## src/rtl/add_pipe_hs.sv

```systemverilog
// Handshaked W-bit adder/subtractor with a STAGES-deep elastic pipeline.
// Supports wrapping and saturating add/sub, an overflow flag, a transaction counter and a sticky done flag.
module add_pipe_hs #(
  parameter int W      = 10,
  parameter int STAGES = 2,
  parameter int CW     = 16
) (
  input  logic          clk,
  input  logic          rst,
  input  logic          in_valid,
  output logic          in_ready,
  input  logic [W-1:0]  a,
  input  logic [W-1:0]  b,
  input  logic [1:0]    op,
  output logic          out_valid,
  input  logic          out_ready,
  output logic [W-1:0]  y,
  output logic          ovf,
  output logic          busy,
  output logic          done,
  output logic [CW-1:0] count
);

  // Handshake: a transfer happens on a rising edge where valid && ready are both 1;
  // a producer holds valid and its payload until that edge, and ready never depends on valid.

  localparam int S = STAGES;

  logic [S-1:0]  vld;
  logic [S-1:0]  ovf_q;
  logic [W-1:0]  y_q [S];
  logic [S-1:0]  load;
  logic          full_from;

  logic [W:0]    sum_w;
  logic [W:0]    diff_w;
  logic [W-1:0]  res_y;
  logic          res_ovf;

  logic          fire_out;
  logic [CW-1:0] count_q;
  logic          done_q;

  // The extra top bit of the W+1-bit sum is the carry; of the difference, the borrow.
  always_comb begin
    sum_w   = {1'b0, a} + {1'b0, b};
    diff_w  = {1'b0, a} - {1'b0, b};
    res_y   = '0;
    res_ovf = 1'b0;
    case (op)
      2'b00: begin
        res_y   = sum_w[W-1:0];
        res_ovf = sum_w[W];
      end
      2'b01: begin
        res_y   = diff_w[W-1:0];
        res_ovf = diff_w[W];
      end
      2'b10: begin
        res_y   = sum_w[W] ? {W{1'b1}} : sum_w[W-1:0];
        res_ovf = sum_w[W];
      end
      default: begin
        res_y   = diff_w[W] ? {W{1'b0}} : diff_w[W-1:0];
        res_ovf = diff_w[W];
      end
    endcase
  end

  // Slot k may load unless it and every slot after it are full while the output stalls.
  always_comb begin
    full_from = 1'b1;
    load      = '0;
    for (int k = S - 1; k >= 0; k--) begin
      full_from = full_from & vld[k];
      load[k]   = !full_from || out_ready;
    end
  end

  assign in_ready  = load[0];
  assign out_valid = vld[S-1];
  assign y         = y_q[S-1];
  assign ovf       = ovf_q[S-1];
  assign busy      = |vld;
  assign fire_out  = vld[S-1] && out_ready;
  assign count     = count_q;
  assign done      = done_q;

  always_ff @(posedge clk) begin
    if (rst) begin
      vld     <= '0;
      ovf_q   <= '0;
      for (int k = 0; k < S; k++) begin
        y_q[k] <= '0;
      end
      count_q <= '0;
      done_q  <= 1'b0;
    end else begin
      if (load[0]) begin
        vld[0] <= in_valid;
        if (in_valid) begin
          y_q[0]   <= res_y;
          ovf_q[0] <= res_ovf;
        end
      end
      for (int k = 1; k < S; k++) begin
        if (load[k]) begin
          vld[k] <= vld[k-1];
          if (vld[k-1]) begin
            y_q[k]   <= y_q[k-1];
            ovf_q[k] <= ovf_q[k-1];
          end
        end
      end
      if (fire_out) begin
        count_q <= count_q + CW'(1);
        done_q  <= 1'b1;
      end
    end
  end

endmodule

```

## config.mk

```make
export PLATFORM = ihp-sg13g2
export DESIGN_NAME = add_pipe_hs
export DESIGN_NICKNAME = d
export VERILOG_FILES = /design/src/rtl/add_pipe_hs.sv
export SDC_FILE = /design/constraint.sdc
export NUM_CORES = 1
export LEC_CHECK = 0
export BUFFER_PORTS_ARGS = -buffer_cell sg13g2_buf_1
export CORE_MARGIN = 25
export CORE_UTILIZATION = 35
export DETAILED_ROUTE_END_ITERATION = 6
export RECOVER_POWER = 25
export SLEW_MARGIN = 20
export SYNTH_ARGS = -nofsm -noshare
export SYNTH_HDL_FRONTEND = slang
export SYNTH_SLANG_ARGS = --single-unit
```

## constraint.sdc

```tcl
create_clock -name clk -period 3.7 [get_ports clk]
set_input_delay 0.185 -clock clk [delete_from_list [all_inputs] [get_ports clk]]
set_output_delay 0.185 -clock clk [all_outputs]
set_load 0.1 [all_outputs]
```

==> summary.md, run 1 <==
| Metric | Value |
|---|---|
| Most instantiated cells after synthesis | dfrbpq_1 (41), nor2_1 (41), inv_1 (30) |
| Drt drc | 0 |
| Mean area per synthesized cell | 14.4 sq um |
| Num ports | 57 |
| Setup Slack @ Placement | around 1.9 ns |
| Rel. slew slack | 0.824 |
| Main synth FF type | dfrbpq_1 |
| Final setup viols | 0 |
| Die width | around 170 um |
| Maximum VDD drop | approximately 3 mV |
| Area after DPL | 5610 sq um |
| Share of cells above drive strength 1 | 0.0329 |
| CTS Buf Count | 9 |
| Maxcap violations | 0 |
| Fin. Hold Viols | 0 |
| Worst-Margin Slew | roughly 0.44 ns |
| Post-route cell area | 5780 sq um |
| CTS Sinks | 41 |
| Final Slew Violations | 0 |
| Port bufs | 56 |
| Final worst path period share | 0.446 |
| Vias | 2520 |
| Crit path launch type | input pin |
| Synthesized cell area | 5130 sq um |
| Static Leak | between 500 and 600 nW |
| Critical Path RT | 3.80 ns |
| H-tree depth | 3 |
| CTS root buffer | buf_4 |
| DR iter-0 viols | between 90 and 100 |
| Min-Delay Path Class | in2reg |
| Clock transition at path regs | about 0.040 ns |
| Clk buf depth | 2 |
| Peak Freq | around 610 MHz |
| 1st-pass router iterations | 4 |
| Synth top area share | 0.392 |
| YS warnings | 1 |
| Postcts setup bufs | 0 |
| Distinct cells, synth | 37 |
| Sequential share of the synthesized area | 0.392 |
| Synth area leader | dfrbpq_1 |
| First-pass GRT wire length | ~16 mm |
| Hold buffers post-CTS | 0 |
| Setup Skew | between 0.002 and 0.0025 ns |
| Area of the core | around 14000 sq um |
| Crit Path Class | in2reg |
| Setup crit end kind | register |
| ANT cells | 0 |
| Vias per inst | 5.53 |
| Routed Antenna Nets | 0 |
| Tot GR Track Use | 0.0466 |
| Worst Path Max Fanout | 8 |
| Pwr dens | roughly 170 nW/um^2 |
| Status | complete, no violations |
| Tapcells | 0 |
| Average routed wire per standard cell | ~21 um |
| Min Tclk post-route | ~1.7 ns |
| Top area cells in the synthesized netlist | dfrbpq_1 (39%), nor2_1 (5.8%), xor2_1 (5.4%), a221oi_1 (4.2%), o21ai_1 (4.2%) |
| RePlAce Congestion | 0.490 |
| Nets | between 400 and 500 |
| Die area | around 29000 sq um |
| Die height | 171 um |
| Antenna violations before repair | 0 |
| RSZ-0062 raised after global routing | false |
| Worst Path Arrival | around 1.8 ns |
| Final wirelength | between 9 and 10 mm |
| Overflow after GRT | 0 |
| Mapped Cells | 357 |
| Post_cts resized | 0 |
| CTS tree | built |
| Final setup margin | just over 2 ns |
| Initial Utilization | 0.363 |
| Largest net degree at the start of global routing | 9 |
| Number of synthesized register bits | 41 |
| Hold Slack | about 0.14 ns |
| Area grow syn2layout | 12.8% |
| Max-fanout violation count | 0 |
| Post-detail-place hpwl | about 8 mm |
| Final core area utilization | 0.410 |
| Vias in the first global route | about 2500 |
| Sum Neg Setup Slack | 0 ns |
| # rows | 31 |
| Clock Latency Late Sink | roughly 0.23 ns |
-- state kept, by name (all words and copies together) (netlist names) --
name	count
ovf_q	2
done	1
y_q	20
vld	2
count	16
-- per-layer routing --
layer / up-vias / GRT usage / wire length (um)
Metal2: 1094 / 0.122 / 5460
Metal5: - / 0 / 0
Metal4: 0 / 0 / 76
Metal3: 20 / 0.0701 / 4160
Metal1: 1406 / - / -
-- worst max-delay path, stage by stage --
cell,delay (ns)
buf_1,0.06
buf_1,0.16
a221oi_1,0.14
o21ai_1,0.34
a21oi_2,0.17
o21ai_1,0.21
and3_1,0.25
nand4_1,0.13
a21oi_1,0.09
-- where the power goes --
group	internal (mW)	switching (mW)
Sequential	0.618	0.00581
Combinational	0.0508	0.101
Clock	0.0949	0.101
Total	0.764	0.208
-- cells in the final DEF, fill, tap and decap left out, types with 2 or more instances in the layout --
master / n
buf_1: 69
nor2_1: 41
dfrbpq_1: 41
tiehi: 41
inv_1: 37
nand2_1: 25
o21ai_1: 24
a21oi_1: 23
xor2_1: 19
a221oi_1: 15
xnor2_1: 14
nand4_1: 11
a22oi_1: 11
nand2b_1: 10
nand3_1: 10
nor3_1: 9
buf_4: 9
or2_1: 8
nor2b_1: 7
and3_1: 5
and2_1: 4
nor4_1: 4
or3_1: 3
a21o_1: 3
and4_1: 3
or4_1: 2
-- path summary, 6_finish.rpt --
path | slack (ns) | endpoint | cells after the start | start
worst min register to register | 0.30 | y_q[0][0] | 2 | y_q[0][0]
worst min-delay path | 0.14 | count[13] | 2 | rst
worst max register to register | 2.07 | count[15] | 8 | vld[1]
worst max-delay path | 2.05 | y_q[0][7] | 9 | a[2]
-- cells by family (layout without fill, tap and decap cells) --
family / count (synthesis) / count (layout) / synth area share
buf+inv: 57 / 116 / 0.0934
flops: 41 / 41 / 0.392
compound gates: 77 / 77 / 0.159
mux: 1 / 1 / 0.00354
xor+xnor: 33 / 33 / 0.0934
simple gates: 147 / 147 / 0.257
other cells: 1 / 41 / 0.00142
-- stage by stage --
step | power [mW] | cells
after global placement | 0.783 | 440
final | 0.973 | 456
after global routing | 1.02 | 456
after CTS | 0.979 | 456
after floorplan | 0.754 | 397
after detailed placement | 0.783 | 440
-- final cells by class --
cell class,count,area [sq um]
fill,929,8340
timing repair buffer,69,501
sequential,41,2010
inverter,31,174
clock inverter,7,38.1
multi-input combinational,258,2630
clock buffer,9,131
tie,41,298
(Power assumes the default switching activity.)
==> run 2: changes to the inputs <==
--- a/config.mk
+++ b/config.mk
@@ -5,6 +5,7 @@
 export SDC_FILE = /design/constraint.sdc
 export NUM_CORES = 1
 export LEC_CHECK = 0
+export ABC_AREA = 1
 export BUFFER_PORTS_ARGS = -buffer_cell sg13g2_buf_1
 export CORE_MARGIN = 25
 export CORE_UTILIZATION = 35
==> constraint.sdc (replaced) <==
create_clock -name clk -period 1.7 [get_ports clk]
set_input_delay 0.085 -clock clk [delete_from_list [all_inputs] [get_ports clk]]
set_output_delay 0.085 -clock clk [all_outputs]
set_load 0.1 [all_outputs]
==> run 2 against run 1 <==
Effect of this change: sequential power rose by 120%; non-clock buffer count rose by 21; largest cell class unchanged; combinational power rose by 90%; cell count rose by 8.1%; worst setup slack got worse by 2.0 ns; synthesized cell count rose by 2.2%; cell area fell by 2.3%; clock skew rose by 0.0051 ns; clock power rose by 120%; die area fell by 6.7%; power rose by 110%; largest power group unchanged; worst hold slack got worse by 0.080 ns; critical endpoint is now count[15].
==> summary.md, run 2 <==
| Metric | Value |
|---|---|
| Status | complete, no violations (unchanged) |
| Reg-to-Reg Start | count[2] (was vld[1]) |
| Die height | 165 um (was 171 um) |
| Static Leak | 469 nW (was 532 nW) |
| Routed Metal3 length | 3.58 mm (was 4.16 mm) |
| Most instantiated cells after synthesis | nand2_1 (97), inv_1 (43), dfrbpq_1 (41) (was dfrbpq_1 (41), nor2_1 (41), inv_1 (30)) |
| Power Internal | 1.65 mW (was 0.764 mW) |
| Worst Path Max Fanout | 3 (was 8) |
| Final wirelength | 8.61 mm (was 9.70 mm) |
| Maximum VDD drop | 3.31 mV (was 2.99 mV) |
| YS warnings | 1 (unchanged) |
| RePlAce Congestion | 0.485 (was 0.490) |
| Crit Path Class | reg2reg (was in2reg) |
| Rel. slew slack | 0.824 (about the same) |
| Multi-input gate area | 2220 sq um (was 2630 sq um) |
| Fin. Hold Viols | 0 (unchanged) |
| Max reg flops | 20 (unchanged) |
| Tot GR Track Use | 0.0436 (was 0.0466) |
| XOR/XNOR share of the synthesized area | 0.0344 (was 0.0934) |
| Peak Freq | between 600 and 700 MHz |
| Commonest non-fill, non-tap cell in the layout | nand2_1 (was buf_1) |
| Antenna violations before repair | 0 (unchanged) |
| Worst hold start | in_valid (was rst) |
| Synthesized cell area | 4650 sq um (was 5130 sq um) |
| Main synth FF type | dfrbpq_1 (unchanged) |
| Die area | 27300 sq um (was 29300 sq um) |
| Pwr dens | 367 nW/um^2 (was 168 nW/um^2) |
| R2R setup slack | 0.07 ns (was 2.07 ns) |
| Share of cells above drive strength 1 | 0.0913 (was 0.0329) |
| Combinational Power Share | 0.139 (was 0.156) |
| Metal4 Usage GRT | 0 (unchanged) |
| Metal2 wire length | 4.91 mm (was 5.46 mm) |
| Mux contribution to synthesized area | 0 (was 0.00354) |
| Min-Delay Path Class | in2reg (unchanged) |
| # rows | 30 (was 31) |
| Clk buf depth | 2 (unchanged) |
| Biggest register | y_q (unchanged) |
| Setup crit end kind | register (unchanged) |
| Final setup viols | 0 (unchanged) |
| Final worst path period share | 0.959 |
| Seq. cell area | 2020 sq um (was 2010 sq um) |
| Port bufs | 56 (unchanged) |
| Min-Delay Endpoint | vld[0] (was count[13]) |
| Commonest non-fill, non-tap cells in the layout | nand2_1 (92), buf_1 (89), inv_1 (49), tiehi (41), dfrbpq_1 (37) (was buf_1 (69), nor2_1 (41), dfrbpq_1 (41), tiehi (41), inv_1 (37)) |
| Worst reg-to-reg path cell count | 23 (was 8) |
| Initial Utilization | 0.357 (was 0.363) |
| Final setup margin | 0.0703 ns (was 2.05 ns) |
| Final Slew Violations | 0 (unchanged) |
| Tapcells | 0 (unchanged) |
| Routed Antenna Nets | 0 (unchanged) |
| Count leader, synth | nand2_1 |
| Nets | 514 (was 477) |
| Top area cells in the synthesized netlist | dfrbpq_1 (43%), nand2_1 (15%), nor2_1 (5.5%), inv_1 (5.0%), o21ai_1 (4.5%) (was dfrbpq_1 (39%), nor2_1 (5.8%), xor2_1 (5.4%), a221oi_1 (4.2%), o21ai_1 (4.2%)) |
| Clock transition at path regs | 0.04 ns (about the same) |
| Setup Skew | 0.00729 ns (was 0.00220 ns) |
| Sw frac | 0.205 (was 0.214) |
| Number of synthesized register bits | 41 (unchanged) |
| Clock Power Share | 0.207 (was 0.202) |
| Metal4 WL | 113 um (was 76 um) |
| Distinct cells, synth | 23 (was 37) |
| Num ports | 57 (unchanged) |
| First-pass GRT wire length | 13.2 mm (was 15.6 mm) |
| Compound-cell area share of the yosys netlist | 0.0769 (was 0.159) |
| H-tree depth | 3 (unchanged) |
| Placed Instances | 465 (was 440) |
| Vias | 2394 (was 2520) |
| Die width | 165 um (was 171 um) |
| CTS root buffer | buf_4 (unchanged) |
| P_sw | 0.425 mW (was 0.208 mW) |
| FF-to-FF End | count[15] (unchanged) |
| Fill cells | 869 (was 929) |
| DR iter-0 viols | 73 (was 92) |
| Drt drc | 0 (unchanged) |
| CTS tree | built (unchanged) |
| Post-Layout Cell Count | 493 (was 456) |
| Crit path launch type | register (was input pin) |
| Post-detail-place hpwl | 7.16 mm (was 8.00 mm) |
| Largest family of logic cells by synthesized area | simple AND/OR/NAND/NOR gates (unchanged) |
| Synth area leader | dfrbpq_1 (unchanged) |
| Synth top area share | 0.432 (was 0.392) |
| RSZ-0062 raised after global routing | true (was false) |
| Vias in the first global route | 2328 (was 2535) |
| Simple-gate portion of the synthesized area | 0.362 (was 0.257) |
| Setup Slack @ Placement | -0.0615 ns (was 1.85 ns) |
| Hold buffers post-CTS | 0 (unchanged) |
| ANT cells | 0 (unchanged) |
| Clock Latency Late Sink | 0.23 ns (about the same) |
| Critical Path RT | 1.81 ns (was 3.80 ns) |
| Vias per inst | 4.86 (was 5.53) |
| Min Tclk post-route | 1.63 ns |
| CTS Buf Count | 9 (unchanged) |
| Metal3 global-route usage | 0.0653 (was 0.0701) |
| GR peak layer | Metal2 (unchanged) |
| Worst Path Arrival | 1.74 ns (was 1.75 ns) |
| Hold depth | 3 (was 2) |
| Max-fanout violation count | 0 (unchanged) |
| Area grow syn2layout | 21.6% (was 12.8%) |
| Sequential share of the synthesized area | 0.432 (was 0.392) |
| Reg power frac | 0.654 (was 0.642) |
| Area of the core | 13000 sq um (was 14100 sq um) |
| Maxcap violations | 0 (unchanged) |
| CTS Sinks | 41 (unchanged) |
| Mean area per synthesized cell | 12.7 sq um (was 14.4 sq um) |
| Overflow after GRT | 0 (unchanged) |
| Largest net degree at the start of global routing | 9 (unchanged) |
| Worst-Margin Slew | 0.441 ns (was 0.442 ns) |
| Metal2 Resource Use GR | 0.115 (was 0.122) |
| Average routed wire per standard cell | 17.5 um (was 21.3 um) |
| 1st-pass router iterations | 4 (unchanged) |
| Mapped Cells | 365 (was 357) |
## run 2: cell types whose count changed after synthesis, moves of 8 or more
cell      previous run  this run
nand2_2              0        11
or2_1                8         0
a21oi_1             23        15
inv_1               30        43
xor2_1              19         4
nand2_1             25        97
a22oi_1             11         0
nand3_1             10        20
nand4_1             11         0
a221oi_1            15         0
## run 2: repair_timing
action | CTS | global route
hold endpoints to repair | 0 | 0
setup buffers | 0 | 12
endpoints found under the setup margin | 0 | 4
gates resized for setup | 0 | 1
## run 2: layer usage
metal / up-vias / part of all wire
Metal5: - / 0
Metal4: 0 / 0.013
Metal3: 27 / 0.42
Metal2: 1009 / 0.57
Metal1: 1358 / -
## run 2: kinds of logic after synthesis
group,count (synthesis)
and+or+nand+nor,205
AOI/OAI and AO/OA,39
xor gates and xnor gates,11
buffers and inverters,68
DFF,41
other,1
## run 2: how the worst max path moves through the flow
stage,startpoint,end,depth (start not counted)
3_3_place_gp,b[1],y_q[0][9],22
4_1_cts,count[0],count[15],23
3_5_place_dp,b[1],y_q[0][4],22
5_1_grt,count[0],count[15],23
6_report,count[2],count[15],23
2_1_floorplan,count[0],count[15],23
## run 2: power by group through the flow
| stage | logic [mW] | registers (mW) | clock network, mW |
|---|---|---|---|
| after floorplan | 0.204 | 1.39 | 0 |
| after global placement | 0.284 | 1.37 | 0 |
| after detailed placement | 0.288 | 1.37 | 0 |
| after CTS | 0.289 | 1.36 | 0.445 |
| after global routing | 0.324 | 1.36 | 0.490 |
| final | 0.289 | 1.36 | 0.430 |
## run 2: layout make-up
| class | instances | share of cell area |
|---|---|---|
| timing repair buffer | 90 | 0.117 |
| sequential | 41 | 0.357 |
| multi-input combinational | 255 | 0.393 |
| tie | 41 | 0.0526 |
| clock buffer | 9 | 0.0231 |
| clock inverter | 7 | 0.00674 |
| inverter | 50 | 0.0507 |
## run 2: critical path, cell delays in order, from the launching register on
cell,delay (ns)
dfrbpq_2,0.20
nand3_1,0.11
nor2_2,0.10
nand2_2,0.06
inv_2,0.05
nand2_2,0.05
inv_2,0.04
nand2_2,0.05
inv_2,0.03
nand2_2,0.04
inv_2,0.04
nand2_2,0.04
inv_2,0.04
nand2_2,0.04
inv_2,0.04
nand2_2,0.04
inv_2,0.04
nand2_2,0.05
nor2b_2,0.07
nand2_2,0.06
nor2b_2,0.08
nand2_2,0.07
o21ai_1,0.09
a21oi_1,0.04
## run 2: through the flow
step	total power, mW	hold slack, ns	area, sq um	utilization	setup TNS, ns
6_report	2.08	0.0633	5650	0.434	0
5_1_grt	2.17	0.0455	5650	0.434	-0.140
2_1_floorplan	1.59	0.206	4960	-	-0.247
3_5_place_dp	1.66	0.275	5390	0.415	-0.106
3_3_place_gp	1.66	0.278	5390	0.415	0
4_1_cts	2.09	0.0485	5560	0.427	0
==> run 3: changes to the inputs <==
--- a/config.mk
+++ b/config.mk
@@ -10,6 +10,8 @@
 export CORE_MARGIN = 25
 export CORE_UTILIZATION = 35
 export DETAILED_ROUTE_END_ITERATION = 6
+export HOLD_SLACK_MARGIN = 0.15
+export PLACE_DENSITY = 0.64
 export RECOVER_POWER = 25
 export SLEW_MARGIN = 20
 export SYNTH_ARGS = -nofsm -noshare
==> run 3 against run 2 <==
Effect of this change: worst hold slack better by 0.11 ns; power about the same; largest cell class unchanged; flip-flop and latch count did not move; die area stayed put; worst setup slack better by 0.066 ns; via count shrank 1.1%; register-to-register slack better by 0.07 ns; clock power fell by 0.9%; cell area increased by 2.1%; combinational power is 2% higher; critical path type unchanged; non-clock buffer count up 10.
==> summary.md, run 3 (synthesized netlist as in run 2, its figures left out) <==
| Metric | Value |
|---|---|
| Largest net degree at the start of global routing | 9 (unchanged) |
| Status | complete, no violations (unchanged) |
| Drt drc | 0 (unchanged) |
| Clk buf depth | 2 (unchanged) |
| Routed Metal3 length | 3.57 mm (was 3.58 mm) |
| Num ports | 57 (unchanged) |
| Worst Path Max Fanout | 3 (unchanged) |
| Metal4 WL | 44 um (was 113 um) |
| Clock Power Share | 0.205 (was 0.207) |
| Tot Pwr | 2.08 mW (about the same) |
| Clock Latency Late Sink | 0.23 ns (about the same) |
| Die area | 27300 sq um (unchanged) |
| Nets | 524 (was 514) |
| Combinational Power Share | 0.141 (was 0.139) |
| Critical Path RT | 1.81 ns (about the same) |
| Crit path launch type | register (unchanged) |
| CTS tree | built (unchanged) |
| Final setup viols | 0 (unchanged) |
| Vias per inst | 4.71 (was 4.86) |
| Area grow syn2layout | 24.1% (was 21.6%) |
| DR iter-0 viols | 81 (was 73) |
| Antenna violations before repair | 0 (unchanged) |
| Vias | 2368 (was 2394) |
| Rel. slew slack | 0.825 (was 0.824) |
| Tot GR Track Use | 0.0424 (was 0.0436) |
| Maximum VDD drop | 3.92 mV (was 3.31 mV) |
| First-pass GRT wire length | 13.2 mm (unchanged) |
| Area of the core | 13000 sq um (unchanged) |
| # rows | 30 (unchanged) |
| Area after DPL | 5390 sq um (about the same) |
| ANT cells | 0 (unchanged) |
| P_sw | 0.421 mW (was 0.425 mW) |
| Maxcap violations | 0 (unchanged) |
| Worst-Margin Slew | 0.440 ns (was 0.441 ns) |
| Vias in the first global route | 2377 (was 2328) |
| Worst Path Arrival | 1.68 ns (was 1.74 ns) |
| Sw frac | 0.203 (was 0.205) |
| Fill cells | 871 (was 869) |
| Static Leak | 462 nW (was 469 nW) |
| Post-route cell area | 5770 sq um (was 5650 sq um) |
| Die height | 165 um (unchanged) |
| Commonest non-fill, non-tap cell in the layout | buf_1 (was nand2_1) |
| Final worst path period share | 0.920 (was 0.959) |
| Commonest non-fill, non-tap cells in the layout | buf_1 (94), nand2_1 (92), inv_1 (49), tiehi (41), dfrbpq_1 (37) (was nand2_1 (92), buf_1 (89), inv_1 (49), tiehi (41), dfrbpq_1 (37)) |
| Min-Delay Path Class | in2reg (unchanged) |
| Share of cells above drive strength 1 | 0.0895 (was 0.0913) |
| Max reg flops | 20 (unchanged) |
| Post-detail-place hpwl | 6.96 mm (was 7.16 mm) |
| Min Tclk post-route | 1.56 ns (was 1.63 ns) |
| Initial Utilization | 0.357 (unchanged) |
| Peak Freq | 639 MHz (was 614 MHz) |
| Crit Path Class | reg2reg (unchanged) |
| Setup Skew | 0.00518 ns (was 0.00729 ns) |
| Die width | 165 um (unchanged) |
| Power Internal | 1.66 mW (was 1.65 mW) |
| Routed Antenna Nets | 0 (unchanged) |
| Average routed wire per standard cell | 16.7 um (was 17.5 um) |
| Clock transition at path regs | 0.04 ns (about the same) |
| CTS Sinks | 41 (unchanged) |
| CTS Buf Count | 9 (unchanged) |
| Final Slew Violations | 0 (unchanged) |
| RSZ-0062 raised after global routing | true (unchanged) |
| 1st-pass router iterations | 4 (unchanged) |
| Pwr dens | 360 nW/um^2 (was 367 nW/um^2) |
| Setup crit end kind | register (unchanged) |
| RePlAce Congestion | 0.482 (was 0.485) |
| Max-fanout violation count | 0 (unchanged) |
| H-tree depth | 3 (unchanged) |
| Tapcells | 0 (unchanged) |
| Fin. Hold Viols | 0 (unchanged) |
| Reg power frac | 0.654 (about the same) |
| Overflow after GRT | 0 (unchanged) |
| Metal2 wire length | 4.77 mm (was 4.91 mm) |
| Port bufs | 56 (unchanged) |
| Biggest register | y_q (unchanged) |
| CTS root buffer | buf_4 (unchanged) |
| Final wirelength | 8.39 mm (was 8.61 mm) |
run 3: power groups by stage:
stage | Sequential, mW | Clock (mW) | Combinational, mW
CTS | 1.36 | 0.445 | 0.295
finish | 1.36 | 0.426 | 0.294
floorplan | 1.39 | 0 | 0.204
global placement | 1.37 | 0 | 0.284
global route | 1.36 | 0.482 | 0.330
detailed placement | 1.38 | 0 | 0.287
run 3: critical path, stage by stage (launching register included):
cell	delay [ns]
dfrbpq_2	0.20
nand3_1	0.09
nor2_2	0.10
nand2_2	0.06
inv_2	0.04
nand2_2	0.04
inv_2	0.04
nand2_2	0.04
inv_2	0.04
nand2_2	0.05
inv_2	0.04
nand2_2	0.05
inv_2	0.04
nand2_2	0.04
inv_2	0.04
nand2_2	0.04
inv_2	0.04
nand2_2	0.05
nor2b_2	0.06
nand2_2	0.06
nor2b_2	0.08
nand2_2	0.07
o21ai_1	0.09
a21oi_1	0.04
run 3: what timing repair did:
item	4_1_cts	5_1_grt
gates resized for setup	0	1
setup buffers	0	17
hold endpoints to repair	4	0
endpoints found under the setup margin	0	2
hold buffers	5	0
run 3: area by class of cell:
| cell class | instances | area (sq um) | share of cell area |
|---|---|---|---|
| clock inverters | 7 | 38.1 | 0.00661 |
| tie cells | 41 | 298 | 0.0516 |
| repair buffers | 100 | 773 | 0.134 |
| multi-input cells | 255 | 2230 | 0.386 |
| flip-flops and latches | 41 | 2020 | 0.349 |
| inverters | 50 | 287 | 0.0497 |
| clock buffers | 9 | 131 | 0.0226 |
run 3: final timing paths:
kind	start	to	slack (ns)	depth (start not counted)
setup / recovery	count[2]	count[15]	0.14	23
hold / removal	in_valid	y_q[0][8]	0.17	4
setup reg to reg	count[2]	count[15]	0.14	23
hold reg to reg	y_q[0][6]	y_q[0][16]	0.29	2
run 3: layer usage:
layer	share of wire	global-route usage	vias to the layer above
Metal5	0	0	-
Metal4	0.0052	0	0
Metal3	0.43	0.0641	10
Metal2	0.57	0.111	977
Metal1	-	-	1381
run 3: metrics by stage:
step	util	std cells	hold slack (ns)	setup TNS (ns)	setup WS, ns
floorplan	-	405	0.206	-0.247	-0.144
global placement	0.414	465	0.267	0	0.0473
detailed placement	0.414	465	0.282	0	0.0106
CTS	0.433	486	0.153	0	0.0517
global route	0.443	503	0.175	-0.0861	-0.0709
finish	0.443	503	0.169	0	0.136
